`src/rtl/row_fifo_reader.sv`:
```
// row_fifo_reader: drains Wh parallel row FIFOs in fixed-length row bursts onto a valid/ready stream.
// Optional macro ROW_READER_ZERO_PAD_EN appends PAD_ROWS all-zero rows to every frame.
module row_fifo_reader #(
  parameter int DATA_WIDTH = 8,
  parameter int Wh         = 3,
  parameter int Iw         = 7,
  parameter int BURST_LEN  = 16,
  parameter int ROW_COUNT  = 50,
  parameter int PAD_ROWS   = 4,
  parameter int ROW_WIDTH  = 10
) (
  input  logic                       clk,
  input  logic                       rst,
  input  logic                       start,
  input  logic [Wh-1:0]              fifo_prog_empty,
  output logic [Wh-1:0]              fifo_rden,
  input  logic [Wh*Iw*DATA_WIDTH-1:0] fifo_dout,
  output logic                       out_valid,
  input  logic                       out_ready,
  output logic [Wh*Iw*DATA_WIDTH-1:0] out_data,
  output logic                       out_last,
  output logic [ROW_WIDTH-1:0]       row_idx,
  output logic                       busy,
  output logic                       frame_done
);

  // state | meaning
  // IDLE  | waiting for start
  // WAIT  | row pending, waiting for every FIFO above prog-empty
  // BURST | issuing BURST_LEN reads (or zero words on a pad row)
  // DRAIN | reads done, emptying in-flight word and skid buffer
  // GAP   | two idle cycles between rows
  // DONE  | frame complete, frame_done pulse

  localparam int WORD_W = Wh * Iw * DATA_WIDTH;
`ifdef ROW_READER_ZERO_PAD_EN
  localparam bit PAD_EN = 1'b1;
`else
  localparam bit PAD_EN = 1'b0;
`endif
  localparam int TOTAL_ROWS = ROW_COUNT + (PAD_EN ? PAD_ROWS : 0);
  localparam logic [ROW_WIDTH-1:0] LAST_ROW = ROW_WIDTH'(TOTAL_ROWS - 1);
  localparam logic [ROW_WIDTH-1:0] BURST_LD = ROW_WIDTH'(BURST_LEN);
  localparam logic [ROW_WIDTH-1:0] ONE      = ROW_WIDTH'(1);

  typedef enum logic [2:0] {S_IDLE, S_WAIT, S_BURST, S_DRAIN, S_GAP, S_DONE} state_t;
  state_t state_q, state_d;

  logic [ROW_WIDTH-1:0] burst_rem_q, burst_rem_d;
  logic [ROW_WIDTH-1:0] row_q, row_d;
  logic                 gap_cnt_q, gap_cnt_d;
  logic                 fly_q, fly_d, fly_last_q, fly_last_d, fly_pad_q, fly_pad_d;
  logic                 v0_q, v0_d, v1_q, v1_d, l0_q, l0_d, l1_q, l1_d;
  logic [WORD_W-1:0]    d0_q, d0_d, d1_q, d1_d;

  logic              pad_row, next_pad, issue, push, pop;
  logic [1:0]        pending;
  logic [WORD_W-1:0] push_data;

  assign pad_row  = PAD_EN && (row_q >= ROW_WIDTH'(ROW_COUNT));
  assign next_pad = PAD_EN && (row_q >= ROW_WIDTH'(ROW_COUNT - 1));
  assign pop      = v0_q & out_ready;
  assign pending  = {1'b0, v0_q} + {1'b0, v1_q} + {1'b0, fly_q};
  // A pop in the same cycle frees a slot, so reads keep going at full rate under ready.
  assign issue    = (state_q == S_BURST) && (burst_rem_q != '0) && ((pending < 2'd2) || pop);
  assign push      = fly_q;
  assign push_data = fly_pad_q ? '0 : fifo_dout;

  always_ff @(posedge clk or posedge rst) begin
    if (rst) state_q <= S_IDLE;
    else     state_q <= state_d;
  end

  always_comb begin
    state_d = state_q;
    case (state_q)
      S_IDLE:  if (start) state_d = S_WAIT;
      S_WAIT:  if (~|fifo_prog_empty) state_d = S_BURST;
      S_BURST: if (issue && burst_rem_q == ONE) state_d = S_DRAIN;
      S_DRAIN: if (!v0_q && !v1_q && !fly_q) state_d = S_GAP;
      S_GAP:   if (gap_cnt_q == 1'b0) begin
                 if (row_q == LAST_ROW) state_d = S_DONE;
                 else if (next_pad)     state_d = S_BURST;
                 else                   state_d = S_WAIT;
               end
      S_DONE:  state_d = S_IDLE;
      default: state_d = S_IDLE;
    endcase
  end

  always_comb begin
    fifo_rden  = {Wh{issue & ~pad_row}};
    busy       = (state_q != S_IDLE);
    frame_done = (state_q == S_DONE);
    out_valid  = v0_q;
    out_data   = d0_q;
    out_last   = v0_q & l0_q;
    row_idx    = row_q;
  end

  always_comb begin
    burst_rem_d = burst_rem_q;
    gap_cnt_d   = gap_cnt_q;
    row_d       = row_q;
    if (state_d == S_BURST && state_q != S_BURST) burst_rem_d = BURST_LD;
    else if (issue)                               burst_rem_d = burst_rem_q - ONE;
    if (state_d == S_GAP && state_q != S_GAP) gap_cnt_d = 1'b1;
    else if (state_q == S_GAP)                gap_cnt_d = 1'b0;
    if (state_q == S_GAP && gap_cnt_q == 1'b0)
      row_d = (row_q == LAST_ROW) ? '0 : row_q + ONE;
    fly_d      = issue;
    fly_last_d = issue && (burst_rem_q == ONE);
    fly_pad_d  = issue && pad_row;
  end

  // Two-entry skid: entry 0 is always the head presented downstream.
  always_comb begin
    v0_d = v0_q; v1_d = v1_q; l0_d = l0_q; l1_d = l1_q; d0_d = d0_q; d1_d = d1_q;
    case ({push, pop})
      2'b10: begin
        if (!v0_q) begin v0_d = 1'b1; d0_d = push_data; l0_d = fly_last_q; end
        else       begin v1_d = 1'b1; d1_d = push_data; l1_d = fly_last_q; end
      end
      2'b01: begin
        v0_d = v1_q; d0_d = d1_q; l0_d = l1_q & v1_q; v1_d = 1'b0; l1_d = 1'b0;
      end
      2'b11: begin
        if (v1_q) begin
          d0_d = d1_q; l0_d = l1_q; d1_d = push_data; l1_d = fly_last_q;
        end else begin
          d0_d = push_data; l0_d = fly_last_q;
        end
      end
      default: ;
    endcase
  end

  always_ff @(posedge clk or posedge rst) begin
    if (rst) begin
      burst_rem_q <= '0;
      gap_cnt_q   <= 1'b0;
      row_q       <= '0;
      fly_q       <= 1'b0;
      fly_last_q  <= 1'b0;
      fly_pad_q   <= 1'b0;
      v0_q        <= 1'b0;
      v1_q        <= 1'b0;
      l0_q        <= 1'b0;
      l1_q        <= 1'b0;
      d0_q        <= '0;
      d1_q        <= '0;
    end else begin
      burst_rem_q <= burst_rem_d;
      gap_cnt_q   <= gap_cnt_d;
      row_q       <= row_d;
      fly_q       <= fly_d;
      fly_last_q  <= fly_last_d;
      fly_pad_q   <= fly_pad_d;
      v0_q        <= v0_d;
      v1_q        <= v1_d;
      l0_q        <= l0_d;
      l1_q        <= l1_d;
      d0_q        <= d0_d;
      d1_q        <= d1_d;
    end
  end

endmodule

```
`config.mk`:
```
export PLATFORM = asap7
export DESIGN_NAME = row_fifo_reader
export DESIGN_NICKNAME = d
export VERILOG_FILES = /design/src/rtl/row_fifo_reader.sv
export SDC_FILE = /design/constraint.sdc
export NUM_CORES = 1
export LEC_CHECK = 0
export BUFFER_PORTS_ARGS = -buffer_cell BUFx3_ASAP7_75t_R
export CAP_MARGIN = 40
export CORE_UTILIZATION = 30
export CORNER = TC
export DETAILED_ROUTE_END_ITERATION = 8
export HOLD_SLACK_MARGIN = 5.0
export PLACE_DENSITY_LB_ADDON = 0.3
export SKIP_LAST_GASP = 1
export SLEW_MARGIN = 20
export SYNTH_ARGS = -nofsm -noshare
export SYNTH_HDL_FRONTEND = slang
export SYNTH_SLANG_ARGS = --single-unit
export TNS_END_PERCENT = 10
```
`constraint.sdc`:
```
# times in ps, capacitances in fF
create_clock -name clk -period 2070 [get_ports clk]
set_clock_uncertainty 20 [all_clocks]
set_input_delay 207 -clock clk [delete_from_list [all_inputs] [get_ports clk]]
set_output_delay 207 -clock clk [all_outputs]
set_load 2 [all_outputs]
```
Word level (Yosys, flattened, before mapping)
Cells that the tools add are included.
Word-level totals
  output and inout bits: 185
  logic and storage cells: 90
  flip-flop bits (word level): 366
Cells by class
  bitwise operators: 4
  equality and inequality tests: 17
  reductions and logical operators: 25
  add/sub/neg operators: 4
  mux-type cells: 27
  order comparisons: 1
Operator list (number)
  two-way mux 168 bit: 4
  one-hot mux 168 bit (3 select lines): 1
  one-hot mux 168 bit (2 select lines): 1
  two-way mux 10 bit: 3
  two-way mux 3 bit: 6
  one-hot mux 3 bit (5 select lines): 1
  adder 10 x 1 -> 10 bit, second input constant: 1
  == test 10 x 1 -> 1 bit, second input constant: 1
  == test 10 x 6 -> 1 bit, second input constant: 1
  nonzero test 10 bit: 1
  subtractor 10 x 1 -> 10 bit, second input constant: 1
  == test 3 x 2 -> 1 bit, second input constant: 3
  == test 3 bit, second input constant: 3
  logical AND 1 bit: 8
  nonzero test 2 bit: 4
  two-way mux 1 bit: 7
  != test 2 bit, second input constant: 3
  one-hot mux 1 bit (3 select lines): 2
  AND reduction 3 bit: 2
  nonzero test 3 bit: 2
  == test 2 bit, second input constant: 2
  one-hot mux 1 bit (2 select lines): 2
  AND reduction 2 bit: 2
  bitwise AND 1 bit: 3
  other kinds (12): 14

Logic depth before layout (Yosys ltp)
Gate-level depths: netlist of the first run.
  depth in word-level cells: 11
  depth in mapped cells: 9
  mapped depth without buffers: 5

Least setup slack after synthesis of the first run
No wires, ideal clock.
  path kind: input to output
  from: in out_ready
  to: out fifo_rden[0]
  data required time: 1843.0 ps
  arrival time: 333.0 ps
  path buffers: 1
  setup slack: 1510.0 ps
  cell stages on the path: 5
  cells stage by stage: OR3x1 AND4x1 OA21x2 AND2x2 BUFx2
On the way
  word-level cells in the longest chain between the ends: 3
RTL lines
  from (decl): line 19  | input logic out_ready,
  bitwise AND 1 bit: line 62  | assign pop = v0_q & out_ready;
  logical OR 1 bit: line 65  | assign issue = (state_q == S_BURST) && (burst_rem_q != '0) && ((pending < 2'd2) || pop);
  logical AND 1 bit: line 65
  to (decl): line 16  | output logic [Wh-1:0] fifo_rden,
Every way passes these cells.

Worst setup path after layout of the first run
  from: in out_ready
  to: out fifo_rden[1]
Same word-level chain as after synthesis.

==> results of run 1 <==
==> layer usage <==
metal | vias to the layer above | track usage [%]
M2 | 10000 | 17.2
M7 | - | 0
M4 | 231 | 2.34
M1 | 6342 | -
M3 | 1013 | 13.7
M6 | 0 | 0
M5 | 0 | 2.20
==> stage by stage <==
stage | instance area [um^2] | instances
2_1_floorplan | 267 | 2012
6_report | 310 | 2575
3_3_place_gp | 298 | 2528
5_1_grt | 310 | 2575
3_5_place_dp | 300 | 2534
4_1_cts | 309 | 2572
==> cells by family after synthesis <==
| group | after synthesis | synth area share (%) |
|---|---|---|
| AOI/OAI and AO/OA | 544 | 22.5 |
| xor gates and xnor gates | 6 | 0.388 |
| buffers and inverters | 325 | 7.64 |
| DFF | 366 | 55.2 |
| other | 1 | 0.0174 |
| and+or+nand+nor | 405 | 14.3 |
==> worst max-delay path, cell delays in order <==
cell    delay (ps)
BUFx3           20
OR3x1           19
AND4x1          39
OA21x2          52
AND2x2          38
BUFx3           24
==> cells in the final DEF (no fill, tap or decap), types with 6 or more instances in the layout <==
master,count
OA211x2,170
DFFASRHQNx1,366
OR4x1,6
AO21x1,158
TIEHIx1,366
AND2x2,10
AND3x1,14
BUFx3,367
NAND2x1,345
AO21x2,21
AND4x1,8
BUFx16f,25
OA21x2,180
BUFx6f,6
INVx1,198
==> final cells by class <==
type / instances / area share [%]
repair buffers: 383 / 11.7
tie cells: 366 / 5.16
well taps: 266 / 2.50
clock inverters: 5 / 0.141
multi-input cells: 955 / 30.2
clock buffers: 33 / 2.67
inverters: 201 / 2.88
flip-flops and latches: 366 / 44.8
==> worst paths after layout <==
kind,from,to,slack [ps],cells after the start
setup / recovery,out_ready,fifo_rden[1],1441,6
hold / removal,out_data[80]$_DFFE_PP0P_,out_data[80]$_DFFE_PP0P_,38,1
setup reg to reg,out_valid$_DFFE_PP0P_,out_data[41]$_DFFE_PP0P_,1466,9
hold reg to reg,out_data[80]$_DFFE_PP0P_,out_data[80]$_DFFE_PP0P_,38,1
max in group asynchronous,rst,out_data[103]$_DFFE_PP0P_,1618,5
min in group asynchronous,rst,d1_q[72]$_DFFE_PP0P_,123,2
==> power breakdown <==
part	internal (W)	switching [W]	leakage, nW
combinational	0.000185	0.000169	150
clock	0.0000838	0.0000752	13.2
sequential	0.000308	0.0000488	62.4
total	0.000577	0.000293	226
==> sequential cells by signal (all words and copies together) (netlist names) <==
| register | count |
|---|---|
| v1_q | 1 |
| gap_cnt_q | 1 |
| fly_q | 1 |
| out_data | 168 |
| l1_q | 1 |
| row_idx | 10 |
| fly_last_q | 1 |
| state_q | 3 |
| d1_q | 168 |
| out_valid | 1 |
| burst_rem_q | 10 |
| l0_q | 1 |
==> results.json, run 1 <==
{
  "status": "finished, final reports clean",
  "synth.cell_area_um2": 251,
  "rsz0062_at_grt": "no",
  "setup-violations-final": 0,
  "fin_tns_setup_ps": 0,
  "seq_area_frac_synth_pct": 55.2,
  "area_growth_pct": 23.3,
  "yosys.area.top_type_share_pct": 55.2,
  "cts.sinks": 366,
  "postSynthAreaPerCell_um2": 0.153,
  "layout-drive-gt1-share_pct": 35.5,
  "num_rows": 106,
  "critical_path_class": "in -> out",
  "cp-start-kind": "primary input",
  "post_cts.repair.setup_buffers": 0,
  "dr_total_vias": 17600,
  "dr.first_iter.drc_count": 421,
  "yosys.area.top_type": "DFFASRHQNx1",
  "m2_length_mm": 2.32,
  "fmax_ghz": 1.59,
  "dr.pass1.iters": 5,
  "grt-ovfl-total": 0,
  "synth.most_common_cell": "DFFASRHQNx1",
  "grt_util_all_layers_pct": 7.17,
  "antenna_left": 0,
  "post-route-min-period_ps": 629,
  "peakVddDrop_v": 0.000927,
  "insertedDiodeCount": 0,
  "nets": 2470,
  "crit_fanout": 14,
  "topRoutingLayerUsed": "M5",
  "grt_max_degree": 130,
  "synthTopCellsByArea": "DFFASRHQNx1 (55%), NAND2x1 (12%), OA211x2 (7.9%)",
  "fin_crit_sh_pct": 30.4,
  "synthArstFlopShare_pct": 100,
  "initial_core_util_pct": 30.4,
  "die_height_um": 31.0,
  "htree_levels": 1,
  "netlist_instances": 1647,
  "wl_per_cell_um": 2.28,
  "final_core_utilization_pct": 37.5,
  "fin_ws_ps": 1441,
  "dr_wl_m3_mm": 2.70,
  "hold_class": "reg -> reg",
  "yosysUniqueCellTypes": 35,
  "clk_latency_ps": 96,
  "coreArea_um2": 827,
  "cp.required_ps": 1843,
  "ys_seq_elements": 366,
  "num_io_pins": 360,
  "seqCellArea_um2": 139,
  "synthTopCellsByCount": "DFFASRHQNx1 (366), NAND2x1 (345), INVx1 (199), OA21x2 (180), OA211x2 (170)",
  "maxCapViolCount": 0,
  "fin_hold_ws_ps": 37.8,
  "synth_top_flop_cell": "DFFASRHQNx1",
  "cts_tree": "done",
  "m4WireLength_um": 570,
  "p_leak_nw": 226,
  "path_clk_slew_ps": 18,
  "slew_viol_final": 0,
  "nFillCells": 3890,
  "power.total_w": 0.000871,
  "hold_viol_final": 0,
  "grt_pass1_vias": 16100,
  "routed_wirelength_mm": 5.88,
  "p_per_area_mw_per_mm2": 2810,
  "vias_per_cell": 6.84,
  "cts-root-buf": "BUFx8",
  "tightestPinTransition_ps": 267,
  "ctsResizeCount": 0,
  "fp.dieW_um": 31.0,
  "cts_made_buffers": 22,
  "port_buffers": 359,
  "cp.arrival_ps": 402,
  "hold_buffers": 0,
  "gp_congestion": 0.560,
  "dieArea_um2": 958,
  "drc_errors": 0,
  "crit_path_end_kind": "output port",
  "yosys_warnings": 1,
  "hpwl_mm": 3.94,
  "multiInputGateArea_um2": 93.5,
  "clockBufferDepth": 3,
  "grt_pass1_wl_mm": 9.02,
  "max-slew-margin-rel_pct": 16.6,
  "place_ws_ps": 1400
}
Note: power is estimated with default switching activity, not from simulation.
==> run 2: changes to the inputs <==
==> constraint.sdc (replaced) <==
# times in ps, capacitances in fF
create_clock -name clk -period 640 [get_ports clk]
set_clock_uncertainty 20 [all_clocks]
set_input_delay 64 -clock clk [delete_from_list [all_inputs] [get_ports clk]]
set_output_delay 64 -clock clk [all_outputs]
set_load 2 [all_outputs]
==> run 2 against run 1 <==
Compared with the run above: clock power grew to 3.3 times the previous value; design area grew 12%; critical endpoint is now out_data[36]$_DFFE_PP0P_; critical path depth is the same; setup slack lost 1300 ps.
==> results.json, run 2 (synthesis gave the netlist of run 1 again) <==
{
  "fp.dieW_um": 31.0,
  "area_growth_pct": 37.9,
  "cts-root-buf": "BUFx8",
  "layout_commonest_cell": "BUFx2",
  "dr_total_vias": 20200,
  "mostFrequentLayoutCells": "BUFx2 (506), BUFx3 (382), DFFASRHQNx1 (366), TIEHIx1 (366), NAND2x1 (345)",
  "cts_made_buffers": 22,
  "vias_per_cell": 6.52,
  "ctsResizeCount": 0,
  "clk_latency_ps": 93,
  "r2r_end": "out_data[36]$_DFFE_PP0P_",
  "cpMaxStageDelayCell": "DFFASRHQNx1",
  "peakVddDrop_v": 0.00279,
  "routed_wirelength_mm": 6.36,
  "drc_errors": 0,
  "crit_path_end_kind": "flop",
  "dr.first_iter.drc_count": 375,
  "ff2ff_path_depth": 6,
  "crit_fanout": 76,
  "grt_util_all_layers_pct": 7.74,
  "num_rows": 106,
  "num_io_pins": 360,
  "path_clk_slew_ps": 20,
  "insertedDiodeCount": 0,
  "cp.buffers_inverters": 2,
  "nets": 2986,
  "critical_path_class": "reg -> reg",
  "cp.arrival_ps": 535,
  "cts_tree": "done",
  "holdPathStages": 4,
  "dieArea_um2": 958,
  "fin_ws_ps": 156,
  "grt_pass1_vias": 18900,
  "fmax_ghz": 2.06,
  "maxCapViolCount": 0,
  "post_cts.repair.setup_buffers": 0,
  "cp.required_ps": 691,
  "place_ws_ps": 208,
  "hold_class": "in -> reg",
  "p_leak_nw": 260,
  "hold_viol_final": 0,
  "slew_viol_final": 0,
  "post-route-min-period_ps": 484,
  "fin_tns_setup_ps": 0,
  "max-slew-margin-rel_pct": 28.0,
  "setup-violations-final": 0,
  "r2r_start": "out_valid$_DFFE_PP0P_",
  "tightestPinTransition_ps": 231,
  "hpwl_mm": 4.05,
  "cp_cell_sequence": "INVx6 -> OA211x2 -> BUFx10 -> NAND2x1 -> OA211x2 -> AO21x1",
  "antenna_left": 0,
  "htree_levels": 1,
  "coreArea_um2": 827,
  "grt_pass1_wl_mm": 9.90,
  "nFillCells": 3910,
  "port_buffers": 359,
  "r2r_slack_ps": 156,
  "clockBufferDepth": 3,
  "wl_per_cell_um": 2.06,
  "dr.pass1.iters": 4,
  "worstHoldStart": "fifo_dout[19]",
  "cts.sinks": 366,
  "layout-drive-gt1-share_pct": 47.3,
  "status": "finished, final reports clean",
  "fin_crit_sh_pct": 75.7,
  "die_height_um": 31.0,
  "initial_core_util_pct": 30.4,
  "rsz0062_at_grt": "no",
  "crit_family": "compound AO/OA/AOI/OAI gates",
  "cpMostUsedCell": "OA211x2",
  "slowest_delay_ps": 103,
  "grt-ovfl-total": 0,
  "gp_congestion": 0.561,
  "grt_max_degree": 115,
  "hold_end": "out_data[19]$_DFFE_PP0P_",
  "p_per_area_mw_per_mm2": 8610,
  "cp-start-kind": "flop"
}
run 2: how the worst max path moves through the flow:
stage	start	to	slack (ps)	cells after the start
2_1_floorplan	rst	burst_rem_q[0]$_DFFE_PP0P_	55	1
3_3_place_gp	out_valid$_DFFE_PP0P_	out_data[15]$_DFFE_PP0P_	211	6
3_5_place_dp	out_valid$_DFFE_PP0P_	out_data[29]$_DFFE_PP0P_	208	6
4_1_cts	out_valid$_DFFE_PP0P_	fifo_rden[1]	170	5
5_1_grt	out_valid$_DFFE_PP0P_	out_data[36]$_DFFE_PP0P_	157	6
6_report	out_valid$_DFFE_PP0P_	out_data[36]$_DFFE_PP0P_	156	6
run 2: final cells by class:
type	count	area, um^2	share of cell area, %
Tap cell	266	7.76	2.24
Tie cell	366	16.0	4.62
Inverter	201	8.98	2.59
Clock inverter	6	0.569	0.164
Multi-Input combinational cell	955	93.5	27.0
Sequential cell	366	139	40.0
Timing Repair Buffer	899	72.8	21.0
Clock buffer	33	8.51	2.45
run 2: through the flow:
stage                     cells  area, um^2  total power, W  hold slack (ps)  utilization [%]
after detailed placement   2546         300         0.00232             40.0             36.3
after floorplan            2012         267         0.00200             35.6                -
after global routing       3092         347         0.00309             5.13             41.9
after global placement     2546         300         0.00231             38.5             36.3
after CTS                  3073         345         0.00299             5.11             41.7
final                      3092         347         0.00299             10.3             41.9
run 2: report_power, final:
part	total [W]	switching [W]	internal (W)
clock network	0.000528	0.000247	0.000281
logic	0.00130	0.000591	0.000712
registers	0.00116	0.000159	0.000997
total	0.00299	0.000997	0.00199
run 2: metal layers:
layer / GRT usage, % / vias up / wire length [um] / share of wire [%]
M6: 0 / 4 / 0 / 0
M1: - / 7376 / - / -
M3: 15.8 / 1227 / 3090 / 49
M4: 2.10 / 240 / 623 / 9.8
M5: 1.78 / 4 / 236 / 3.7
M2: 18.1 / 11300 / 2400 / 38
M7: 0 / - / 8 / 0.13
run 2: tightest hold or removal path, delay by kind of cell:
family | cells | cell delay, ps
AO/OA/AOI/OAI | 2 | 48
buffers and inverters | 2 | 31
run 2: timing repair:
| item | 4_1_cts | 5_1_grt |
|---|---|---|
| hold endpoints to repair | 449 | 16 |
| endpoints found under the setup margin | 0 | 0 |
| hold buffers | 488 | 16 |
==> run 3: changes to the inputs <==
==> constraint.sdc (replaced) <==
# times in ps, capacitances in fF
create_clock -name clk -period 460 [get_ports clk]
set_clock_uncertainty 20 [all_clocks]
set_input_delay 46 -clock clk [delete_from_list [all_inputs] [get_ports clk]]
set_output_delay 46 -clock clk [all_outputs]
set_load 2 [all_outputs]
==> run 3 against run 2 <==
Compared with the run above: non-clock buffer count grew 190; sequential power rose by 39%; clock power rose by 44%; utilization increased by 1.8 points; final cell count rose by 6.2%; critical path depth decreased by 1; global-route usage increased by 0.071 points.
==> results.json, run 3 (synthesis gave the netlist of run 1 again) <==
{
  "insertedDiodeCount": 0,
  "fp.dieW_um": 31.0,
  "fmax_ghz": 2.31,
  "maxCapViolCount": 0,
  "path_clk_slew_ps": 17,
  "cp.arrival_ps": 366,
  "htree_levels": 1,
  "final_core_utilization_pct": 43.7,
  "antenna_left": 0,
  "peakVddDrop_v": 0.00318,
  "cts_made_buffers": 23,
  "routed_wirelength_mm": 6.54,
  "setup-violations-final": 0,
  "cts.sinks": 366,
  "fin_hold_ws_ps": 9.89,
  "max-slew-margin-rel_pct": 37.1,
  "layout_commonest_cell": "BUFx2",
  "dr.pass1.iters": 4,
  "initial_core_util_pct": 30.4,
  "p_leak_nw": 275,
  "hold_viol_final": 0,
  "gp_congestion": 0.566,
  "grt_pass1_vias": 19200,
  "fin_crit_sh_pct": 94.0,
  "r2r_start": "out_valid$_DFFE_PP0P_",
  "mostFrequentLayoutCells": "BUFx2 (685), BUFx3 (386), DFFASRHQNx1 (366), TIEHIx1 (366), NAND2x1 (345)",
  "rsz0062_at_grt": "no",
  "num_io_pins": 360,
  "startpoint": "burst_rem_q[4]$_DFFE_PP0P_",
  "hold_class": "in -> reg",
  "wl_per_cell_um": 1.99,
  "tightestPinTransition_ps": 201,
  "grt-ovfl-total": 0,
  "dpl.cell_count": 2557,
  "ff2ff_path_depth": 7,
  "fin_tns_setup_ps": 0,
  "p_per_area_mw_per_mm2": 11700,
  "clockBufferDepth": 3,
  "grt_max_degree": 114,
  "vias_per_cell": 6.40,
  "nFillCells": 3940,
  "grt_util_all_layers_pct": 7.81,
  "cts_tree": "done",
  "nets": 3177,
  "num_rows": 106,
  "crit_fanout": 8,
  "r2r_end": "d1_q[64]$_DFFE_PP0P_",
  "hpwl_mm": 4.13,
  "m4WireLength_um": 640,
  "cp.required_ps": 394,
  "layout-drive-gt1-share_pct": 50.6,
  "slew_viol_final": 0,
  "instances_no_fill": 3285,
  "dr.first_iter.drc_count": 433,
  "die_height_um": 31.0,
  "drc_errors": 0,
  "crit_path_end_kind": "output port",
  "cts-root-buf": "BUFx8",
  "dieArea_um2": 958,
  "dr_wl_m3_mm": 3.23,
  "r2r_slack_ps": 62,
  "clk_latency_ps": 97,
  "coreArea_um2": 827,
  "cp-start-kind": "flop",
  "place_ws_ps": 78.7,
  "fin_ws_ps": 27.8,
  "grt_pass1_wl_mm": 9.99,
  "area_growth_pct": 43.7,
  "critical_path_class": "reg -> out",
  "port_buffers": 359,
  "dr_total_vias": 21000,
  "m2_length_mm": 2.43,
  "endpoint": "fifo_rden[2]",
  "status": "finished, final reports clean",
  "post-route-min-period_ps": 432
}
==> run 3: critical path: stages, from the launching register on <==
cell and delay (ps):
DFFASRHQNx1 83, AND4x1 52, AND3x1 52, NAND2x1 23, AND2x2 32, BUFx3 24
==> run 3: power by group <==
part | total (W) | switching, W | internal (W)
registers | 0.00161 | 0.000220 | 0.00139
logic | 0.00186 | 0.000840 | 0.00102
clock network | 0.000760 | 0.000359 | 0.000401
total | 0.00423 | 0.00142 | 0.00281
==> run 3: metrics by stage <==
step	instance area, um^2	total power (W)
final	361	0.00423
after floorplan	267	0.00278
after global placement	302	0.00322
after CTS	349	0.00422
after detailed placement	302	0.00324
after global routing	361	0.00438
==> run 3: cell type report <==
| cell class | count | area (um^2) | area share (%) |
|---|---|---|---|
| flip-flops and latches | 366 | 139 | 38.4 |
| clock inverters | 9 | 1.04 | 0.286 |
| well taps | 266 | 7.76 | 2.15 |
| inverters | 201 | 9.03 | 2.50 |
| clock buffers | 33 | 8.63 | 2.39 |
| multi-input cells | 955 | 93.5 | 25.9 |
| tie cells | 366 | 16.0 | 4.43 |
| repair buffers | 1089 | 86.7 | 24.0 |
==> run 3: worst min-delay path by stage <==
stage / cells after the start / to / startpoint / slack [ps]
after floorplan: 1 / burst_rem_q[9]$_DFFE_PP0P_ / burst_rem_q[9]$_DFFE_PP0P_ / 36
after global placement: 1 / burst_rem_q[9]$_DFFE_PP0P_ / burst_rem_q[9]$_DFFE_PP0P_ / 39
after detailed placement: 1 / out_data[80]$_DFFE_PP0P_ / out_data[80]$_DFFE_PP0P_ / 39
after CTS: 5 / state_q[1]$_DFF_PP0_ / fifo_prog_empty[0] / -14
after global routing: 6 / state_q[1]$_DFF_PP0_ / fifo_prog_empty[1] / 6
final: 6 / state_q[1]$_DFF_PP0_ / fifo_prog_empty[1] / 10
==> run 3: timing repair <==
item	4_1_cts	5_1_grt
setup buffers	0	2
hold buffers	521	163
endpoints found under the setup margin	0	3
hold endpoints to repair	456	169
==> run 3: routing by layer <==
layer  vias up  share of wire [%]  GRT usage, %
M1        7759                  -             -
M2       11700                 37          18.2
M3        1287                 49          16.0
M4         242                9.8          2.17
M5           2                3.7          1.77
M6           0              0.031             0
M7           -                  0             0
